==> config.mk <==
export PLATFORM = asap7
export DESIGN_NAME = id_exe_hazard_ctrl
export DESIGN_NICKNAME = d
export VERILOG_FILES = /design/src/rtl/core_pkg.sv /design/src/rtl/id_exe_hazard_ctrl_hz_match.sv /design/src/rtl/id_exe_hazard_ctrl.sv
export SDC_FILE = /design/constraint.sdc
export NUM_CORES = 1
export LEC_CHECK = 0
export ABC_AREA = 1
export ABC_CLOCK_PERIOD_IN_PS = 290
export BUFFER_PORTS_ARGS = -buffer_cell BUFx2_ASAP7_75t_R
export CAP_MARGIN = 20
export CORE_MARGIN = 1.2
export CORE_UTILIZATION = 53
export CORNER = TC
export CTS_CLUSTER_SIZE = 28
export DETAILED_ROUTE_END_ITERATION = 10
export PLACE_DENSITY = 0.77
export SLEW_MARGIN = 5
export SYNTH_ARGS = -nofsm -noshare
export SYNTH_HDL_FRONTEND = slang
export SYNTH_SLANG_ARGS = --single-unit
export TNS_END_PERCENT = 50
==> constraint.sdc <==
# times in ps, capacitances in fF
create_clock -name clk -period 290 [get_ports clk]
set_input_delay 29 -clock clk [delete_from_list [all_inputs] [get_ports clk]]
set_output_delay 29 -clock clk [all_outputs]
set_load 1 [all_outputs]
==> src/rtl/core_pkg.sv <==
// Shared definitions for the ID/EXE hazard controller: forwarding-select
// encodings and the scoreboard slot layout.
package core_pkg;

  localparam int REG_IDX_W = 4;

  localparam logic [1:0] FWD_REGFILE = 2'd0;
  localparam logic [1:0] FWD_EXE     = 2'd1;
  localparam logic [1:0] FWD_MEM     = 2'd2;

  // One scoreboard entry: the register-writing behaviour of an in-flight instruction.
  typedef struct packed {
    logic                 vld;
    logic                 wb_en;
    logic                 mem_r;
    logic [REG_IDX_W-1:0] dest;
  } sb_slot_t;

endpackage

==> src/rtl/id_exe_hazard_ctrl_hz_match.sv <==
// Comparator of one scoreboard slot against one ID source operand.
module hz_match
  import core_pkg::*;
(
  input  sb_slot_t             slot,
  input  logic [REG_IDX_W-1:0] src,
  input  logic                 src_vld,
  output logic                 hit,
  output logic                 is_load
);

  // A hit needs a live, register-writing producer whose destination is the source.
  assign hit     = src_vld & slot.vld & slot.wb_en & (slot.dest == src);
  assign is_load = hit & slot.mem_r;

endmodule

==> src/rtl/id_exe_hazard_ctrl.sv <==
// ID/EXE hazard controller: tracks the instructions in EXE and MEM, decides
// forwarding selects, bubbles/freezes on RAW hazards, flushes on taken
// branches and holds everything during memory waits.
module id_exe_hazard_ctrl
  import core_pkg::*;
#(
  parameter bit FORWARD_EN = 1'b1,
  parameter int CNT_W      = 32
) (
  input  logic                 clk,
  input  logic                 rst,
  input  logic                 id_wb_en,
  input  logic                 id_mem_r_en,
  input  logic [REG_IDX_W-1:0] id_dest,
  input  logic [REG_IDX_W-1:0] id_src1,
  input  logic [REG_IDX_W-1:0] id_src2,
  input  logic                 id_src1_vld,
  input  logic                 id_src2_vld,
  input  logic                 branch_taken,
  input  logic                 mem_ready,
  output logic                 freeze,
  output logic                 flush_if,
  output logic                 flush_id,
  output logic                 stall_all,
  output logic [1:0]           fwd_sel_a,
  output logic [1:0]           fwd_sel_b,
  output logic [CNT_W-1:0]     stall_cnt
);

  // The WB occupant is never compared (the regfile writes before it reads),
  // so only the EXE and MEM slots need storage.
  sb_slot_t         exe_q, exe_d, mem_q, mem_d;
  logic [CNT_W-1:0] cnt_q, cnt_d;

  sb_slot_t [1:0]                  slots;    // [0]=EXE, [1]=MEM
  logic     [1:0][REG_IDX_W-1:0]   src_idx;  // [0]=src1, [1]=src2
  logic     [1:0]                  src_vld;
  logic     [1:0][1:0]             hit, ld, stl;  // [slot][src]
  logic                            hz;
  logic     [1:0][1:0]             sel;

  assign slots   = {mem_q, exe_q};
  assign src_idx = {id_src2, id_src1};
  assign src_vld = {id_src2_vld, id_src1_vld};

  // Every slot/source pair gets a comparator; a pair stalls when forwarding
  // is off, or when the producer is a load still in EXE (data not ready).
  for (genvar j = 0; j < 2; j++) begin : g_slot
    for (genvar i = 0; i < 2; i++) begin : g_src
      hz_match u_match (
        .slot    (slots[j]),
        .src     (src_idx[i]),
        .src_vld (src_vld[i]),
        .hit     (hit[j][i]),
        .is_load (ld[j][i])
      );
      assign stl[j][i] = hit[j][i] & (FORWARD_EN ? (ld[j][i] & (j == 0)) : 1'b1);
    end
  end

  assign hz = |stl;

  // Forwarding select per source: the youngest producer (EXE) wins over MEM.
  always_comb begin
    sel = '{default: FWD_REGFILE};
    if (FORWARD_EN) begin
      for (int i = 0; i < 2; i++) begin
        if (hit[0][i])      sel[i] = ld[0][i] ? FWD_REGFILE : FWD_EXE;
        else if (hit[1][i]) sel[i] = FWD_MEM;
      end
    end
  end

  assign fwd_sel_a = sel[0];
  assign fwd_sel_b = sel[1];

  // Pipeline control, highest priority first: memory wait, branch, hazard.
  always_comb begin
    freeze    = 1'b0;
    flush_if  = 1'b0;
    flush_id  = 1'b0;
    stall_all = 1'b0;
    if (!mem_ready) begin
      stall_all = 1'b1;
    end else if (branch_taken) begin
      flush_if = 1'b1;
      flush_id = 1'b1;
    end else if (hz) begin
      freeze   = 1'b1;
      flush_id = 1'b1;
    end
  end

  // Scoreboard advance and saturating stall counter; both hold during memory waits.
  always_comb begin
    exe_d = exe_q;
    mem_d = mem_q;
    cnt_d = cnt_q;
    if (mem_ready) begin
      mem_d = exe_q;
      exe_d = flush_id ? '0 : '{vld: 1'b1, wb_en: id_wb_en, mem_r: id_mem_r_en, dest: id_dest};
      if (hz && !branch_taken && cnt_q != '1) cnt_d = cnt_q + 1'b1;
    end
  end

  // State registers.
  always_ff @(posedge clk or posedge rst) begin
    if (rst) begin
      exe_q <= '0;
      mem_q <= '0;
      cnt_q <= '0;
    end else begin
      exe_q <= exe_d;
      mem_q <= mem_d;
      cnt_q <= cnt_d;
    end
  end

  assign stall_cnt = cnt_q;

endmodule

==> asap7_excerpts/config.mk <==
# Some lines of asap7/config.mk
# A value set with ?= is a default, which the design's own settings replace.
export DONT_USE_CELLS          = *x1p*_ASAP7* *xp*_ASAP7*
export DONT_USE_CELLS          += SDF* ICG*
export PLACE_DENSITY ?= 0.60
export MIN_ROUTING_LAYER       ?= M2
export MIN_CLK_ROUTING_LAYER   ?= M4
export MAX_ROUTING_LAYER       ?= M7
==> asap7_excerpts/tech.lef <==
# Some lines of asap7/lef/asap7_tech_1x_201209.lef
LAYER M2
  TYPE ROUTING ;
  DIRECTION HORIZONTAL ;
  WIDTH 0.018 ;
  PITCH 0.045 0.036 ;
END M2
LAYER M3
  TYPE ROUTING ;
  DIRECTION VERTICAL ;
  PITCH 0.036 ;
  WIDTH 0.018 ;
END M3
LAYER M4
  TYPE ROUTING ;
  DIRECTION HORIZONTAL ;
  PITCH 0.048 ;
  WIDTH 0.024 ;
END M4
LAYER M5
  TYPE ROUTING ;
  DIRECTION VERTICAL ;
  PITCH 0.048 ;
  WIDTH 0.024 ;
END M5
LAYER M6
  TYPE ROUTING ;
  DIRECTION HORIZONTAL ;
  PITCH 0.064 ;
  WIDTH 0.032 ;
END M6
LAYER M7
  TYPE ROUTING ;
  DIRECTION VERTICAL ;
  PITCH 0.064 ;
  WIDTH 0.032 ;
  TYPE ROUTING ;
  DIRECTION VERTICAL ;
END M7
# Some lines of asap7/lef/asap7sc7p5t_28_R_1x_220121a.lef
SITE asap7sc7p5t
  CLASS CORE ;
  SIZE 0.054 BY 0.270 ;
END asap7sc7p5t
==> asap7_excerpts/setRC.tcl <==
# Some lines of asap7/setRC.tcl
# Resistance in kohm and capacitance in fF, per um of wire. Final timing uses extracted values instead.
set_layer_rc -layer M2 -resistance 4.62311E-02 -capacitance 1.84542E-01
set_layer_rc -layer M3 -resistance 3.63251E-02 -capacitance 1.53955E-01
set_layer_rc -layer M4 -resistance 2.03083E-02 -capacitance 1.89434E-01
set_layer_rc -layer M5 -resistance 1.93005E-02 -capacitance 1.71593E-01
set_layer_rc -layer M6 -resistance 1.18619E-02 -capacitance 1.76146E-01
set_layer_rc -layer M7 -resistance 1.25311E-02 -capacitance 1.47030E-01
set_wire_rc -signal -resistance 3.23151E-02 -capacitance 1.73323E-01
set_wire_rc -clock -resistance 5.13971E-02 -capacitance 1.44549E-01
==> asap7_excerpts/cells.lib <==
/* Excerpt of the cell library that the flow read, with its values unchanged. It holds, for a
   selection of cell families, the type with the most instances after synthesis (run 1). Some cells
   of the worst setup path after layout (run 1) are included. Some of that path's arcs have their
   delay table, with only the index points near the path's slews and loads. Where several tables fit
   an arc's edges, the slowest sets its delay; tables that set no delay on this path are left out.
   Further tables are examples, with their first few index points only. All files have the units and
   conditions of the first. Everything else is left out. */
/* asap7/lib/NLDM/asap7sc7p5t_INVBUF_RVT_TT_nldm_220122.lib.gz */
library (asap7sc7p5t_INVBUF_RVT_TT_nldm_211120) {
  delay_model : table_lookup;
  capacitive_load_unit (1,ff);
  leakage_power_unit : "1pW";
  time_unit : "1ps";
  voltage_unit : "1V";
  input_threshold_pct_fall : 50;
  input_threshold_pct_rise : 50;
  nom_temperature : 25;
  nom_voltage : 0.7;
  output_threshold_pct_fall : 50;
  output_threshold_pct_rise : 50;
  slew_lower_threshold_pct_fall : 10;
  slew_lower_threshold_pct_rise : 10;
  slew_upper_threshold_pct_fall : 90;
  slew_upper_threshold_pct_rise : 90;
  operating_conditions (PVT_0P7V_25C) {
    process : 1;
    temperature : 25;
    voltage : 0.7;
  }
  lu_table_template (delay_template_7x7_x1) {
    variable_1 : input_net_transition;
    variable_2 : total_output_net_capacitance;
  }
  cell (BUFx6f_ASAP7_75t_R) {
    area : 0.1458;
    pin (Y) {
      direction : output;
      function : "A";
      max_capacitance : 184.32;
      timing () {
        related_pin : "A";
        timing_sense : positive_unate;
        timing_type : combinational;
        cell_fall (delay_template_7x7_x1) {
          index_1 ("5, 10, 20, 40, 80");
          index_2 ("2.88, 5.76, 11.52");
          values ( \
            "15.8558, 18.1043, 21.8641", \
            "17.6858, 19.9362, 23.7036", \
            "21.2604, 23.4789, 27.2467", \
            "27.2737, 29.6023, 33.501", \
            "35.5785, 38.1133, 42.1747" \
          );
        }
      }
    }
    pin (A) {
      direction : input;
      capacitance : 1.20287;
      rise_capacitance : 1.20169;
      fall_capacitance : 1.20287;
    }
  }
  cell (INVx1_ASAP7_75t_R) {
    area : 0.04374;
    leakage_power () {
      value : 51.1588;
    }
    pin (Y) {
      direction : output;
      function : "!A";
      max_capacitance : 46.08;
    }
    pin (A) {
      direction : input;
      capacitance : 0.619928;
      rise_capacitance : 0.619928;
      fall_capacitance : 0.619647;
    }
  }
}
/* asap7/lib/NLDM/asap7sc7p5t_OA_RVT_TT_nldm_211120.lib.gz */
library (asap7sc7p5t_OA_RVT_TT_nldm_211120) {
  lu_table_template (delay_template_7x7_x1) {
    variable_1 : input_net_transition;
    variable_2 : total_output_net_capacitance;
  }
  cell (OAI21x1_ASAP7_75t_R) {
    area : 0.11664;
    pin (Y) {
      direction : output;
      function : "(!A1 * !A2) + (!B)";
      max_capacitance : 46.08;
      timing () {
        related_pin : "A2";
        timing_sense : negative_unate;
        timing_type : combinational;
        cell_rise (delay_template_7x7_x1) {
          index_1 ("20, 40");
          index_2 ("1.44, 2.88, 5.76");
          values ( \
            "17.2087, 22.8561, 34.0502", \
            "21.4119, 27.9083, 39.3948" \
          );
        }
      }
    }
    pin (A1) {
      direction : input;
      capacitance : 1.1124;
      rise_capacitance : 1.1124;
      fall_capacitance : 1.09705;
    }
    pin (A2) {
      direction : input;
      capacitance : 0.952497;
      rise_capacitance : 0.952497;
      fall_capacitance : 0.952422;
    }
    pin (B) {
      direction : input;
      capacitance : 1.25069;
      rise_capacitance : 1.24855;
      fall_capacitance : 1.25069;
    }
  }
}
/* asap7/lib/NLDM/asap7sc7p5t_SEQ_RVT_TT_nldm_220123.lib */
library (asap7sc7p5t_SEQ_RVT_TT_nldm_220123) {
  lu_table_template (delay_template_7x7) {
    variable_1 : input_net_transition;
    variable_2 : total_output_net_capacitance;
  }
  power_lut_template (passive_power_template_7x1) {
    variable_1 : input_transition_time;
  }
  cell (DFFASRHQNx1_ASAP7_75t_R) {
    area : 0.37908;
    leakage_power () {
      value : 288.555;
    }
    pin (QN) {
      direction : output;
      function : "IQN";
      max_capacitance : 46.08;
      timing () {
        related_pin : "CLK";
        timing_sense : non_unate;
        timing_type : rising_edge;
        cell_fall (delay_template_7x7) {
          index_1 ("40, 80, 160");
          index_2 ("0.72, 1.44, 2.88");
          values ( \
            "63.0432, 68.8819, 77.9739", \
            "71.2421, 77.1001, 86.1947", \
            "82.509, 88.3227, 97.4044" \
          );
        }
      }
    }
    pin (CLK) {
      direction : input;
      capacitance : 0.462899;
      rise_capacitance : 0.462899;
      fall_capacitance : 0.461096;
      internal_power () {
        when : "(!D * !RESETN * !SETN * !QN)";
        rise_power (passive_power_template_7x1) {
          index_1 ("5, 10, 20");
          values ( \
            "0.267014, 0.264108, 0.259228" \
          );
        }
      }
    }
    pin (D) {
      direction : input;
      capacitance : 0.561679;
      rise_capacitance : 0.561679;
      fall_capacitance : 0.558755;
    }
    pin (RESETN) {
      direction : input;
      capacitance : 0.73979;
      rise_capacitance : 0.73979;
      fall_capacitance : 0.737324;
    }
    pin (SETN) {
      direction : input;
      capacitance : 1.07945;
      rise_capacitance : 1.07724;
      fall_capacitance : 1.07945;
    }
    ff (IQN,IQNN) {
      clear : "!SETN";
      clocked_on : "CLK";
      next_state : "!D";
      preset : "!RESETN";
    }
  }
}
/* asap7/lib/NLDM/asap7sc7p5t_SIMPLE_RVT_TT_nldm_211120.lib.gz */
library (asap7sc7p5t_SIMPLE_RVT_TT_nldm_211120) {
  lu_table_template (delay_template_7x7_x1) {
    variable_1 : input_net_transition;
    variable_2 : total_output_net_capacitance;
  }
  power_lut_template (power_template_7x7_x1) {
    variable_1 : input_transition_time;
    variable_2 : total_output_net_capacitance;
  }
  cell (NAND2x1_ASAP7_75t_R) {
    area : 0.08748;
    leakage_power () {
      value : 91.2355;
    }
    pin (Y) {
      direction : output;
      function : "(!A) + (!B)";
      max_capacitance : 46.08;
      timing () {
        related_pin : "A";
        timing_sense : negative_unate;
        timing_type : combinational;
        cell_rise (delay_template_7x7_x1) {
          index_1 ("5, 10, 20, 40");
          index_2 ("0.72, 1.44, 2.88");
          values ( \
            "10.3771, 13.3413, 19.1228", \
            "12.0925, 15.154, 20.9162", \
            "15.7507, 18.7545, 24.5881", \
            "21.3315, 25.3203, 32.1452" \
          );
        }
      }
      internal_power () {
        related_pin : "B";
        rise_power (power_template_7x7_x1) {
          index_1 ("5, 10");
          index_2 ("0.72, 1.44, 2.88");
          values ( \
            "0.193895, 0.201608, 0.207855", \
            "0.186267, 0.19231, 0.1993" \
          );
        }
      }
    }
    pin (A) {
      direction : input;
      capacitance : 0.990183;
      rise_capacitance : 0.990183;
      fall_capacitance : 0.953971;
    }
    pin (B) {
      direction : input;
      capacitance : 0.990331;
      rise_capacitance : 0.988843;
      fall_capacitance : 0.990331;
    }
  }
  cell (NOR2x1_ASAP7_75t_R) {
    area : 0.08748;
    leakage_power () {
      value : 82.0628;
    }
    pin (Y) {
      direction : output;
      function : "(!A * !B)";
      max_capacitance : 46.08;
    }
    pin (A) {
      direction : input;
      capacitance : 1.00136;
      rise_capacitance : 0.963743;
      fall_capacitance : 1.00136;
    }
    pin (B) {
      direction : input;
      capacitance : 1.01718;
      rise_capacitance : 1.01718;
      fall_capacitance : 1.01471;
    }
  }
  cell (NOR3x1_ASAP7_75t_R) {
    area : 0.16038;
    pin (Y) {
      direction : output;
      function : "(!A * !B * !C)";
      max_capacitance : 46.08;
      timing () {
        related_pin : "A";
        timing_sense : negative_unate;
        timing_type : combinational;
        cell_fall (delay_template_7x7_x1) {
          index_1 ("10, 20");
          index_2 ("0.72, 1.44");
          values ( \
            "10.2442, 12.7289", \
            "13.0715, 16.1143" \
          );
        }
      }
    }
    pin (A) {
      direction : input;
      capacitance : 1.31584;
      rise_capacitance : 1.31584;
      fall_capacitance : 1.31276;
    }
    pin (B) {
      direction : input;
      capacitance : 1.27821;
      rise_capacitance : 1.22697;
      fall_capacitance : 1.27821;
    }
    pin (C) {
      direction : input;
      capacitance : 1.2352;
      rise_capacitance : 1.17855;
      fall_capacitance : 1.2352;
    }
  }
  cell (XOR2x2_ASAP7_75t_R) {
    area : 0.16038;
    leakage_power () {
      value : 239.295;
    }
    pin (Y) {
      direction : output;
      function : "(A * !B) + (!A * B)";
      max_capacitance : 92.16;
      timing () {
        related_pin : "A";
        timing_sense : positive_unate;
        timing_type : combinational;
        when : "!B";
        cell_fall (delay_template_7x7_x1) {
          index_1 ("5, 10, 20");
          index_2 ("1.44, 2.88, 5.76");
          values ( \
            "26.1759, 29.8043, 35.7132", \
            "27.5639, 31.1877, 37.0978", \
            "30.7629, 34.3756, 40.287" \
          );
        }
      }
    }
    pin (A) {
      direction : input;
      capacitance : 0.920837;
      rise_capacitance : 0.839147;
      fall_capacitance : 0.920837;
    }
    pin (B) {
      direction : input;
      capacitance : 0.972031;
      rise_capacitance : 0.972031;
      fall_capacitance : 0.964337;
    }
  }
}
=== Cells and area after synthesis (run 1), for the excerpt's cell types ===
{| class="wikitable"
|+ Cells by type
! cell type !! number !! area (um^2)
|-
| NAND2x1 || 63 || 5.511
|-
| NOR2x1 || 61 || 5.336
|-
| INVx1 || 49 || 2.143
|-
| DFFASRHQNx1 || 45 || 17.059
|-
| XOR2x2 || 30 || 4.811
|-
| OAI21x1 || 15 || 1.750
|-
| NOR3x1 || 10 || 1.604
|-
| BUFx6f || 3 || 0.437
|-
| other types (20) || 133 || 17.540
|-
| all cells || 409 || 56.191
|}

=== Worst setup path after layout (run 1), arc by arc ===
Loads are pin plus wire capacitance. Wire resistance can move a delay away from a plain table lookup.

* Kind: reg2out
* Clock arrival at the launching flip-flop: 58.7 ps

{| class="wikitable"
|+ Arcs
! cell type !! timing arc !! edges !! input wire delay (ps) !! input transition (ps) !! load (fF) !! cell delay (ps) !! arrival at the output (ps)
|-
| DFFASRHQNx1 || CLK to QN || rise to fall || 0.0 || 46.6 || 2.86 || 79.0 || 137.7
|-
| BUFx3 || A to Y || fall to fall || 0.3 || 38.4 || 1.82 || 28.3 || 166.3
|-
| XOR2x2 || A to Y || fall to fall || 0.1 || 9.9 || 1.21 || 26.9 || 193.3
|-
| NAND2x1 || A to Y || fall to rise || 0.2 || 11.0 || 1.42 || 15.4 || 208.9
|-
| NOR3x1 || A to Y || rise to fall || 0.1 || 19.3 || 1.04 || 14.2 || 223.2
|-
| OAI21x1 || A2 to Y || fall to rise || 0.1 || 20.5 || 1.85 || 18.9 || 242.2
|-
| NOR2x1 || B to Y || rise to fall || 0.1 || 24.6 || 2.18 || 18.6 || 261.0
|-
| BUFx6f || A to Y || fall to fall || 0.2 || 21.6 || 2.93 || 21.6 || 282.8
|-
| BUFx6f || A to Y || fall to fall || 0.7 || 8.6 || 1.17 || 15.8 || 299.3
|}

* Data arrival time: 299.4 ps
* Required time: 261.0 ps
* Slack: -38.4 ps

==> results of run 1 <==
kinds of logic after synthesis:
kind of cell / synth area share, %
DFF: 30.4
other: 0.0778
xor gates and xnor gates: 10.6
and+or+nand+nor: 42.2
AOI/OAI and AO/OA: 8.30
buffers and inverters: 8.48
state kept, by name (all words and copies together) (netlist names):
name / count
stall_cnt: 32
mem_q: 6
exe_q: 7
cells in the final DEF (no fill, tap or decap), drive strengths merged:
master and instances:
AND2 8, AND3 7, AND4 2, AND5 4, AO21 8, AOI21 19
BUF 133, DFFASRHQN 45, INV 61, NAND2 72, NAND3 33, NOR2 74
NOR3 11, OAI21 15, OR4 1, TIEHI 45, XNOR2 7, XOR2 30
worst paths after layout:
check / startpoint / end
setup / recovery: exe_q[3] / freeze
hold / removal: rst / stall_cnt[1]
setup reg to reg: exe_q[3] / stall_cnt[6]
hold reg to reg: stall_cnt[31] / stall_cnt[31]
max in group asynchronous: rst / stall_cnt[18]
min in group clk: id_dest[3] / exe_q[3]
critical path, stage by stage, from the launching register on:
cell	delay, ps
DFFASRHQNx1_ASAP7_75t_R	79
BUFx3_ASAP7_75t_R	28
XOR2x2_ASAP7_75t_R	27
NAND2x1_ASAP7_75t_R	15
NOR3x1_ASAP7_75t_R	14
OAI21x1_ASAP7_75t_R	19
NOR2x1_ASAP7_75t_R	19
BUFx6f_ASAP7_75t_R	22
BUFx6f_ASAP7_75t_R	16
power by group through the flow:
stage	sequential (W)	clock, W	combinational (W)
after floorplan	0.000128	0	0.0000474
after global placement	0.000128	0	0.0000619
after detailed placement	0.000128	0	0.0000628
after CTS	0.000124	0.000111	0.0000676
after global routing	0.000124	0.000116	0.0000719
final	0.000124	0.000109	0.0000683
timing repair:
action / CTS / global route
hold buffers: 12 / 1
hold endpoints to repair: 6 / 1
gates resized for setup: 31 / 16
gates cloned: 4 / 0
pin swaps: 19 / 20
setup buffers: 8 / 1
setup endpoints to repair: 34 / 38
layer usage:
metal	vias up	global-route usage [%]	part of all wire (%)	routed length, um
M1	1546	-	-	-
M2	2093	17.8	36	398
M3	180	18.6	54	592
M4	46	1.92	5.7	63
M5	0	2.35	3.9	43
M6	0	0	0	0
M7	-	0	0	0
layout make-up:
type / instances / area, sq um / share of cell area [%]
sequential: 45 / 17.1 / 23.8
tap: 74 / 2.16 / 3.01
timing repair buffer: 126 / 11.3 / 15.8
inverter: 60 / 2.81 / 3.92
multi-input combinational: 291 / 35.5 / 49.6
clock inverter: 1 / 0.102 / 0.142
tie: 45 / 1.97 / 2.75
clock buffer: 7 / 0.744 / 1.04
stage by stage:
stage / cells / power [W] / util, % / hold slack (ps)
finish: 649 / 0.000302 / 70.3 / 12.3
global route: 649 / 0.000312 / 70.3 / 9.15
CTS: 647 / 0.000303 / 69.3 / 0.206
floorplan: 453 / 0.000176 / - / 33.3
global placement: 616 / 0.000190 / 65.3 / 50.9
detailed placement: 616 / 0.000191 / 65.3 / 51.2
Yosys cell counts (2+ instances only):
cell type,instances
BUFx3_ASAP7_75t_R,2
AOI21x1_ASAP7_75t_R,19
BUFx6f_ASAP7_75t_R,3
AND5x1_ASAP7_75t_R,4
NOR3x1_ASAP7_75t_R,10
NAND2x1_ASAP7_75t_R,63
AO21x1_ASAP7_75t_R,8
NAND2x2_ASAP7_75t_R,9
NOR2x1_ASAP7_75t_R,61
XNOR2x2_ASAP7_75t_R,7
NOR2x2_ASAP7_75t_R,13
AND3x1_ASAP7_75t_R,7
NAND3x1_ASAP7_75t_R,30
AND4x1_ASAP7_75t_R,2
AND2x2_ASAP7_75t_R,8
BUFx12f_ASAP7_75t_R,4
NAND3x2_ASAP7_75t_R,3
XOR2x2_ASAP7_75t_R,30
OAI21x1_ASAP7_75t_R,15
BUFx4f_ASAP7_75t_R,2
INVx2_ASAP7_75t_R,10
DFFASRHQNx1_ASAP7_75t_R,45
INVx1_ASAP7_75t_R,49
==> flow_summary.toml, run 1 <==
[worst_hold_path]
hold_path.class = "input pin to async pin"

[placement]
detailed_place_hpwl_um = 841
dpl_worst_slack_ps = -2.88
detailed_place.area_sq_um = 66.6
port_buffers = 59
place_congestion = 0.554

[logic_synthesis]
synth-main-ff-cell = "DFFASRHQNx1_ASAP7_75t_R"
synth-async-reset-ratio_pct = 100
yosysTopAreaCell = "DFFASRHQNx1_ASAP7_75t_R"
synth.top_cell.area_share_pct = 30.4
syn_inst = 409
syn_area_per_cell_sq_um = 0.137
synth_seq_cells = 45
seq_area_frac_synth_pct = 30.4
netlist-cell-type-count = 28
synth_area_leaders = "DFFASRHQNx1_ASAP7_75t_R 30%, NAND2x1_ASAP7_75t_R 9.8%, NOR2x1_ASAP7_75t_R 9.5%"
yosysWarningCount = 1
synth_area_sq_um = 56.2

[power_and_ir_drop]
power_dissipated_by_switching_net_loads_w = 0.000106
p_clk_share_pct = 36.3
powerDensity_nw_per_um2 = 4210
power.switching_fraction_pct = 35.0
power.static_leakage_nw = 64.4
comb_power_share_pct = 22.6
share_seq_of_total_power_pct = 41.1
cell_internal_pwr_w = 0.000196
vdd_drop_max_v = 0.00218

[setup_path]
element_type_at_the_critical_path_start = "register"
worstPathArrival_ps = 299
crit_path_end_kind = "output port"
rrSetupSlack_ps = -36
required_ps = 261
critical_path_peak_fanout = 3
timing_worst_setup_path_type = "register to output port"
r2r.worst_path.cells = 10

[drt]
detailedRoute.firstPassIterationCount = 4
post_drt_wl_per_cell_um = 1.69
vias_per_cell = 5.96
drcViolationCount = 0
drt.antenna.violating_nets = 0
drt_iter0_markers = 74
num_vias = 3865
drt_wl_total_mm = 1.10

[clock_tree]
clkSlewWorstSetupHoldPaths_ps = 47
clock_sinks = 45
cts_tree = "done"
clkLatencyLatePin_ps = 59
numCtsBuffers = 5
max-clock-path-buffers = 2
root_buffer = "BUFx2_ASAP7_75t_R"
htree_num_levels = 2

[layout]
ant_cells = 0
fillerInstances = 547
flow.area_growth_from_synthesis_pct = 27.6
post_route_cells_drive_above_1_share_pct = 41.4
nets = 594
design_area_sq_um = 71.7

[status]
outcome = "finished, violations left"
failed_checks = "setup timing"

[sta]
slew_headroom_pct = 37.4
fin_tns_setup_ps = -964
post-route-min-period_ps = 328
setup_slack_ps = -38.4
layout_worst_path_cycle_share_pct = 113
finalMaxSlewViolations = 0
grt_setup_unrepaired = "true"
setup_violations = 37
worst_pin_slew_ps = 200
final-hold-violation-count = 0
max_freq_ghz = 3.05
final.setup_skew_ps = 7.53

[global_route]
grt_overflow_total = 0
largest_net_degree_at_the_start_of_global_routing = 46
total_global_route_track_usage_pct = 8.43
grt_pass1_vias = 3887
grt_pass1_wl_mm = 1.79

[floorplan]
die-height_um = 12.7
fp-row-count = 37
die_width_um = 12.7
die_area_sq_um = 161
top_level_ports = 60
core_region_area_sq_um = 102
floorplan.initialDensity_pct = 55.1

[job]
max_cap_viol_count = 0
Power figures use the tool's default switching activity.
==> inputs of run 2 (changes only) <==
- REMOVE_ABC_BUFFERS: not set -> 1
==> run 2 against run 1 <==
  * The flow still finishes with violations (setup timing)
  * Sequential share of layout area is 0.19 points lower
  * Count of clock-buffer cells in the layout is the same
  * Via count grew 4.2%
  * Global-route usage increased by 0.054 points
  * Power down 6.7%
  * Clock power shrank 17%
  * Critical path depth did not move
  * Critical endpoint is now flush_id
==> flow_summary.toml, run 2 (synthesis results as in run 1) <==
[status]
outcome = "finished, violations left"
failed_checks = "setup timing"

[placement]
detailed_place_hpwl_um = 845
dp_cells = 617
port_buffers = 59
place_congestion = 0.573
detailed_place.area_sq_um = 66.7

[floorplan]
top_level_ports = 60
die_width_um = 12.7
die-height_um = 12.7
fp-row-count = 37
die_area_sq_um = 161
floorplan.initialDensity_pct = 55.1
core_region_area_sq_um = 102

[sta]
layout_worst_path_cycle_share_pct = 114
fin_tns_setup_ps = -708
worst_pin_slew_ps = 204
final-hold-violation-count = 0
max_freq_ghz = 3.04
slew_headroom_pct = 36.1
finalMaxSlewViolations = 0
setup_violations = 37
final.setup_skew_ps = 6.98
grt_setup_unrepaired = "true"
setup_slack_ps = -39.4
post-route-min-period_ps = 329

[global_route]
grt_pass1_wl_mm = 1.82
grt_pass1_vias = 3888
total_global_route_track_usage_pct = 8.49
largest_net_degree_at_the_start_of_global_routing = 46
grt_overflow_total = 0

[setup_path]
path_delay_family = "flip-flops"
worst_r2r_endpoint = "stall_cnt[8]"
critical_path_peak_fanout = 4
crit_path_end_kind = "output port"
worstPathArrival_ps = 300
cp_cell_sequence = "BUFx3, XNOR2x2, NOR2x1, NAND3x1, AOI21x1, BUFx3, AO21x1, BUFx3"
cp_slowest_stage_delay_ps = 81
rrSetupSlack_ps = -30
crit_path_end = "flush_id"
critPathMostFrequentCell = "BUFx3_ASAP7_75t_R"
count_of_cell_instances_traversed_by_the_critical_path = 8
worstPathBufferInverterCount = 3
cp-startpoint = "exe_q[1]"
required_ps = 261
element_type_at_the_critical_path_start = "register"
r2r_start = "exe_q[1]"
r2r.worst_path.cells = 11
timing_worst_setup_path_type = "register to output port"
slowest_stage = "DFFASRHQNx1_ASAP7_75t_R"

[drt]
post_drt_wl_per_cell_um = 1.73
drt.antenna.violating_nets = 0
drt_iter0_markers = 59
drt_wl_total_mm = 1.13
drcViolationCount = 0
num_vias = 4027
detailedRoute.firstPassIterationCount = 2
vias_per_cell = 6.17
wl_m4_um = 90
routedLengthm2_um = 417
routed-wl-m3_um = 589

[layout]
post_route_cells_drive_above_1_share_pct = 42.1
layout.cells.non_filler = 653
nets = 599
ant_cells = 0
largest_register_ff_count = 32
final_cell_mix = "71 x BUFx2_ASAP7_75t_R, 55 x NOR2x1_ASAP7_75t_R, 55 x BUFx3_ASAP7_75t_R"
fillerInstances = 523
flow.area_growth_from_synthesis_pct = 28.6
design_area_sq_um = 72.3
most_common_cell_after_layout_fill_and_taps_aside = "BUFx2_ASAP7_75t_R"

[power_and_ir_drop]
total_power_w = 0.000282
powerDensity_nw_per_um2 = 3890
share_seq_of_total_power_pct = 44.3
power.static_leakage_nw = 64.8
p_clk_share_pct = 32.0
vdd_drop_max_v = 0.00197
comb_power_share_pct = 23.7
cell_internal_pwr_w = 0.000182
power_dissipated_by_switching_net_loads_w = 0.0000993
power.switching_fraction_pct = 35.3

[clock_tree]
clkLatencyLatePin_ps = 58
root_buffer = "BUFx2_ASAP7_75t_R"
clkSlewWorstSetupHoldPaths_ps = 39
cts_tree = "done"
clock_sinks = 45
max-clock-path-buffers = 2
htree_num_levels = 2
numCtsBuffers = 5

[worst_hold_path]
hold_path.class = "input pin to register"

[job]
max_cap_viol_count = 0
run 2: routing by layer:
| layer | GRT usage [%] | share of wire, % | up-vias |
|---|---|---|---|
| M2 | 18.9 | 37 | 2226 |
| M5 | 2.10 | 3.1 | 0 |
| M4 | 1.90 | 8.0 | 45 |
| M3 | 18.2 | 52 | 207 |
| M7 | 0 | 0 | - |
| M6 | 0 | 0 | 0 |
| M1 | - | - | 1549 |
run 2: repair_timing:
item                       in CTS  in global routing
pin swaps                      14                 24
hold endpoints to repair        6                  2
hold buffers                   10                  2
setup endpoints to repair      25                 45
gates cloned                    1                  2
setup buffers                  10                  5
resized for setup              17                 29
run 2: metrics by stage:
stage / setup slack, ps / utilization, % / hold slack (ps)
final: -39.4 / 70.9 / 8.12
after global routing: -54.8 / 70.9 / 4.65
after CTS: -41.1 / 68.3 / 0.388
after floorplan: -121 / - / 25.4
after global placement: -0.354 / 65.5 / 50.7
after detailed placement: -9.66 / 65.5 / 51.4
run 2: worst min path at each step:
stage | end | cells after the start | slack, ps | from
3_5_place_dp | exe_q[5] | 3 | 51 | id_wb_en
6_report | exe_q[5] | 4 | 8 | mem_ready
5_1_grt | exe_q[0] | 4 | 5 | mem_ready
4_1_cts | exe_q[4] | 4 | 0.4 | id_mem_r_en
2_1_floorplan | exe_q[6] | 1 | 25 | mem_ready
3_3_place_gp | exe_q[5] | 3 | 51 | id_wb_en
run 2: cell type report:
cell class	count	area, sq um	area share [%]
multi-input combinational	291	36.1	49.9
clock buffer	7	0.612	0.847
tap	74	2.16	2.99
sequential	45	17.1	23.6
inverter	60	2.83	3.91
timing repair buffer	131	11.6	16.0
tie	45	1.97	2.72
run 2: worst register-to-register path, delay by kind of cell (launching register included):
kind | cells | stage delay, ps
flip-flops | 1 | 81
XOR/XNOR | 1 | 28
AO/OA/AOI/OAI | 1 | 15
AND/OR/NAND/NOR | 5 | 84
buffers and inverters | 4 | 100
run 2: power groups by stage:
stage	clock network, W	registers, W	logic, W
CTS	0.0000914	0.000125	0.0000660
finish	0.0000901	0.000125	0.0000668
global route	0.0000965	0.000125	0.0000703
floorplan	0	0.000128	0.0000459
global placement	0	0.000129	0.0000604
detailed placement	0	0.000129	0.0000611
==> inputs of run 3 (changes only) <==
- ABC_CLOCK_PERIOD_IN_PS: 290 -> 295
- CORE_MARGIN: 1.2 -> not set
- clock period: 290 -> 295 ps (I/O delays scaled with it)
==> run 3 against run 2 <==
  * The flow still finishes with violations (setup timing)
  * Non-clock buffer count fell by 10
  * Via count fell by 5.2%
  * Setup slack improved by 9.5 ps
  * Utilization fell by 1.6 points
  * Sequential power barely moved
  * Critical endpoint is now fwd_sel_b[1]
  * Critical path depth fell by 1
  * Combinational power rose by 3.6%
  * Cell count fell by 1.4%
  * Critical path type unchanged
  * First-iteration DRC count rose by 32%
==> flow_summary.toml, run 3 (synthesis results as in run 1) <==
[power_and_ir_drop]
powerDensity_nw_per_um2 = 4220
total_power_w = 0.000300
power.static_leakage_nw = 61.8
vdd_drop_max_v = 0.00263

[worst_hold_path]
launch_point_of_the_worst_hold_path = "mem_ready"
hold_path.class = "input pin to register"

[floorplan]
die_width_um = 12.3
die-height_um = 12.3
top_level_ports = 60
die_area_sq_um = 151
fp-row-count = 37
core_region_area_sq_um = 102
floorplan.initialDensity_pct = 54.8

[drt]
drt.antenna.violating_nets = 0
drt_wl_total_mm = 1.09
detailedRoute.firstPassIterationCount = 3
vias_per_cell = 5.93
num_vias = 3819
post_drt_wl_per_cell_um = 1.68
wl_m4_um = 78
routedLengthm2_um = 402
drcViolationCount = 0
drt_iter0_markers = 78
routed-wl-m3_um = 560
routed.top_layer = "M5"

[setup_path]
element_type_at_the_critical_path_start = "register"
critical_path_peak_fanout = 3
critPathMostFrequentCell = "BUFx3_ASAP7_75t_R"
cp-startpoint = "exe_q[3]"
cp_cell_sequence = "BUFx3, XNOR2x2, NOR2x1, NAND3x1, BUFx3, AND3x1, BUFx3"
timing_worst_setup_path_type = "register to output port"
worstPathArrival_ps = 295
slowest_stage = "DFFASRHQNx1_ASAP7_75t_R"
cp_slowest_stage_delay_ps = 79
r2r_start = "exe_q[3]"
required_ps = 266
crit_path_end_kind = "output port"

[layout]
post_route_cells_drive_above_1_share_pct = 41.8
largest_register_ff_count = 32
final_cell_mix = "70 x BUFx2_ASAP7_75t_R, 52 x NOR2x1_ASAP7_75t_R, 48 x INVx1_ASAP7_75t_R"
flow.area_growth_from_synthesis_pct = 26.4
multi_input_area_sq_um = 35.9
ant_cells = 0
area.sequential_sq_um = 17.1
fillerInstances = 549
most_common_cell_after_layout_fill_and_taps_aside = "BUFx2_ASAP7_75t_R"
nets = 589

[sta]
setup_violations = 37
final-hold-violation-count = 0
grt_setup_unrepaired = "true"
worst_pin_slew_ps = 206
slew_headroom_pct = 35.6
layout_worst_path_cycle_share_pct = 110
final.setup_skew_ps = 6.31
setup_slack_ps = -29.9
finalMaxSlewViolations = 0
fin_tns_setup_ps = -652
max_freq_ghz = 3.08
post-route-min-period_ps = 325

[placement]
dpl_worst_slack_ps = -8.59
place_congestion = 0.532
detailed_place_hpwl_um = 822
port_buffers = 59

[global_route]
grt_overflow_total = 0
grt_pass1_wl_mm = 1.76
largest_net_degree_at_the_start_of_global_routing = 46
total_global_route_track_usage_pct = 9.03
grt_pass1_vias = 3725

[clock_tree]
max-clock-path-buffers = 2
clkSlewWorstSetupHoldPaths_ps = 43
htree_num_levels = 2
root_buffer = "BUFx2_ASAP7_75t_R"
clock_sinks = 45
cts_tree = "done"
clkLatencyLatePin_ps = 58
numCtsBuffers = 5

[status]
outcome = "finished, violations left"
failed_checks = "setup timing"

[job]
max_cap_viol_count = 0
==> run 3: path summary, 6_finish.rpt <==
check / slack, ps / endpoint / cells past startpoint
min reg2reg: 55 / stall_cnt[31] / 1
min in group asynchronous: 9 / mem_q[0] / 2
max: -30 / fwd_sel_b[1] / 7
min: 4 / exe_q[0] / 4
max reg2reg: -23 / stall_cnt[14] / 10
max in group asynchronous: 240 / stall_cnt[19] / 2
==> run 3: per-stage QoR <==
step,std cells,utilization [%],hold WS (ps),cell area (sq um)
after floorplan,441,-,25.9,56.1
after global placement,606,64.1,51.7,65.7
after detailed placement,606,64.1,51.9,65.7
after CTS,642,68.1,1.90,69.8
after global routing,644,69.3,0.483,71.0
final,644,69.3,3.89,71.0
==> run 3: repair_timing <==
item | CTS | global route
setup buffers | 15 | 1
endpoints found under the setup margin | 34 | 37
pin swaps | 19 | 24
gates cloned | 1 | 1
hold buffers | 12 | 0
gates resized for setup | 25 | 19
hold endpoints to repair | 6 | 0
==> run 3: final cells by class <==
cell class | count | share of cell area, %
Tie cell | 45 | 2.77
Sequential cell | 45 | 24.0
Tap cell | 74 | 3.04
Timing Repair Buffer | 121 | 14.5
Clock inverter | 1 | 0.123
Clock buffer | 7 | 1.09
Inverter | 60 | 3.96
Multi-Input combinational cell | 291 | 50.5
==> run 3: worst max-delay path: cells and delay by family, from the launching register on <==
kind	cells	cell delay [ps]
buffers and inverters	3	70
XOR/XNOR	1	29
flip-flops	1	79
AND/OR/NAND/NOR	3	58
==> run 3: where the power goes <==
part           internal, W  switching, W
Clock            0.0000473     0.0000615
Combinational    0.0000332     0.0000359
Sequential        0.000115    0.00000648
==> run 3: metal layers <==
layer	global-route usage [%]	up-vias
M6	0	0
M5	2.53	0
M3	19.5	159
M7	0	-
M1	-	1535
M4	2.34	39
M2	19.4	2086
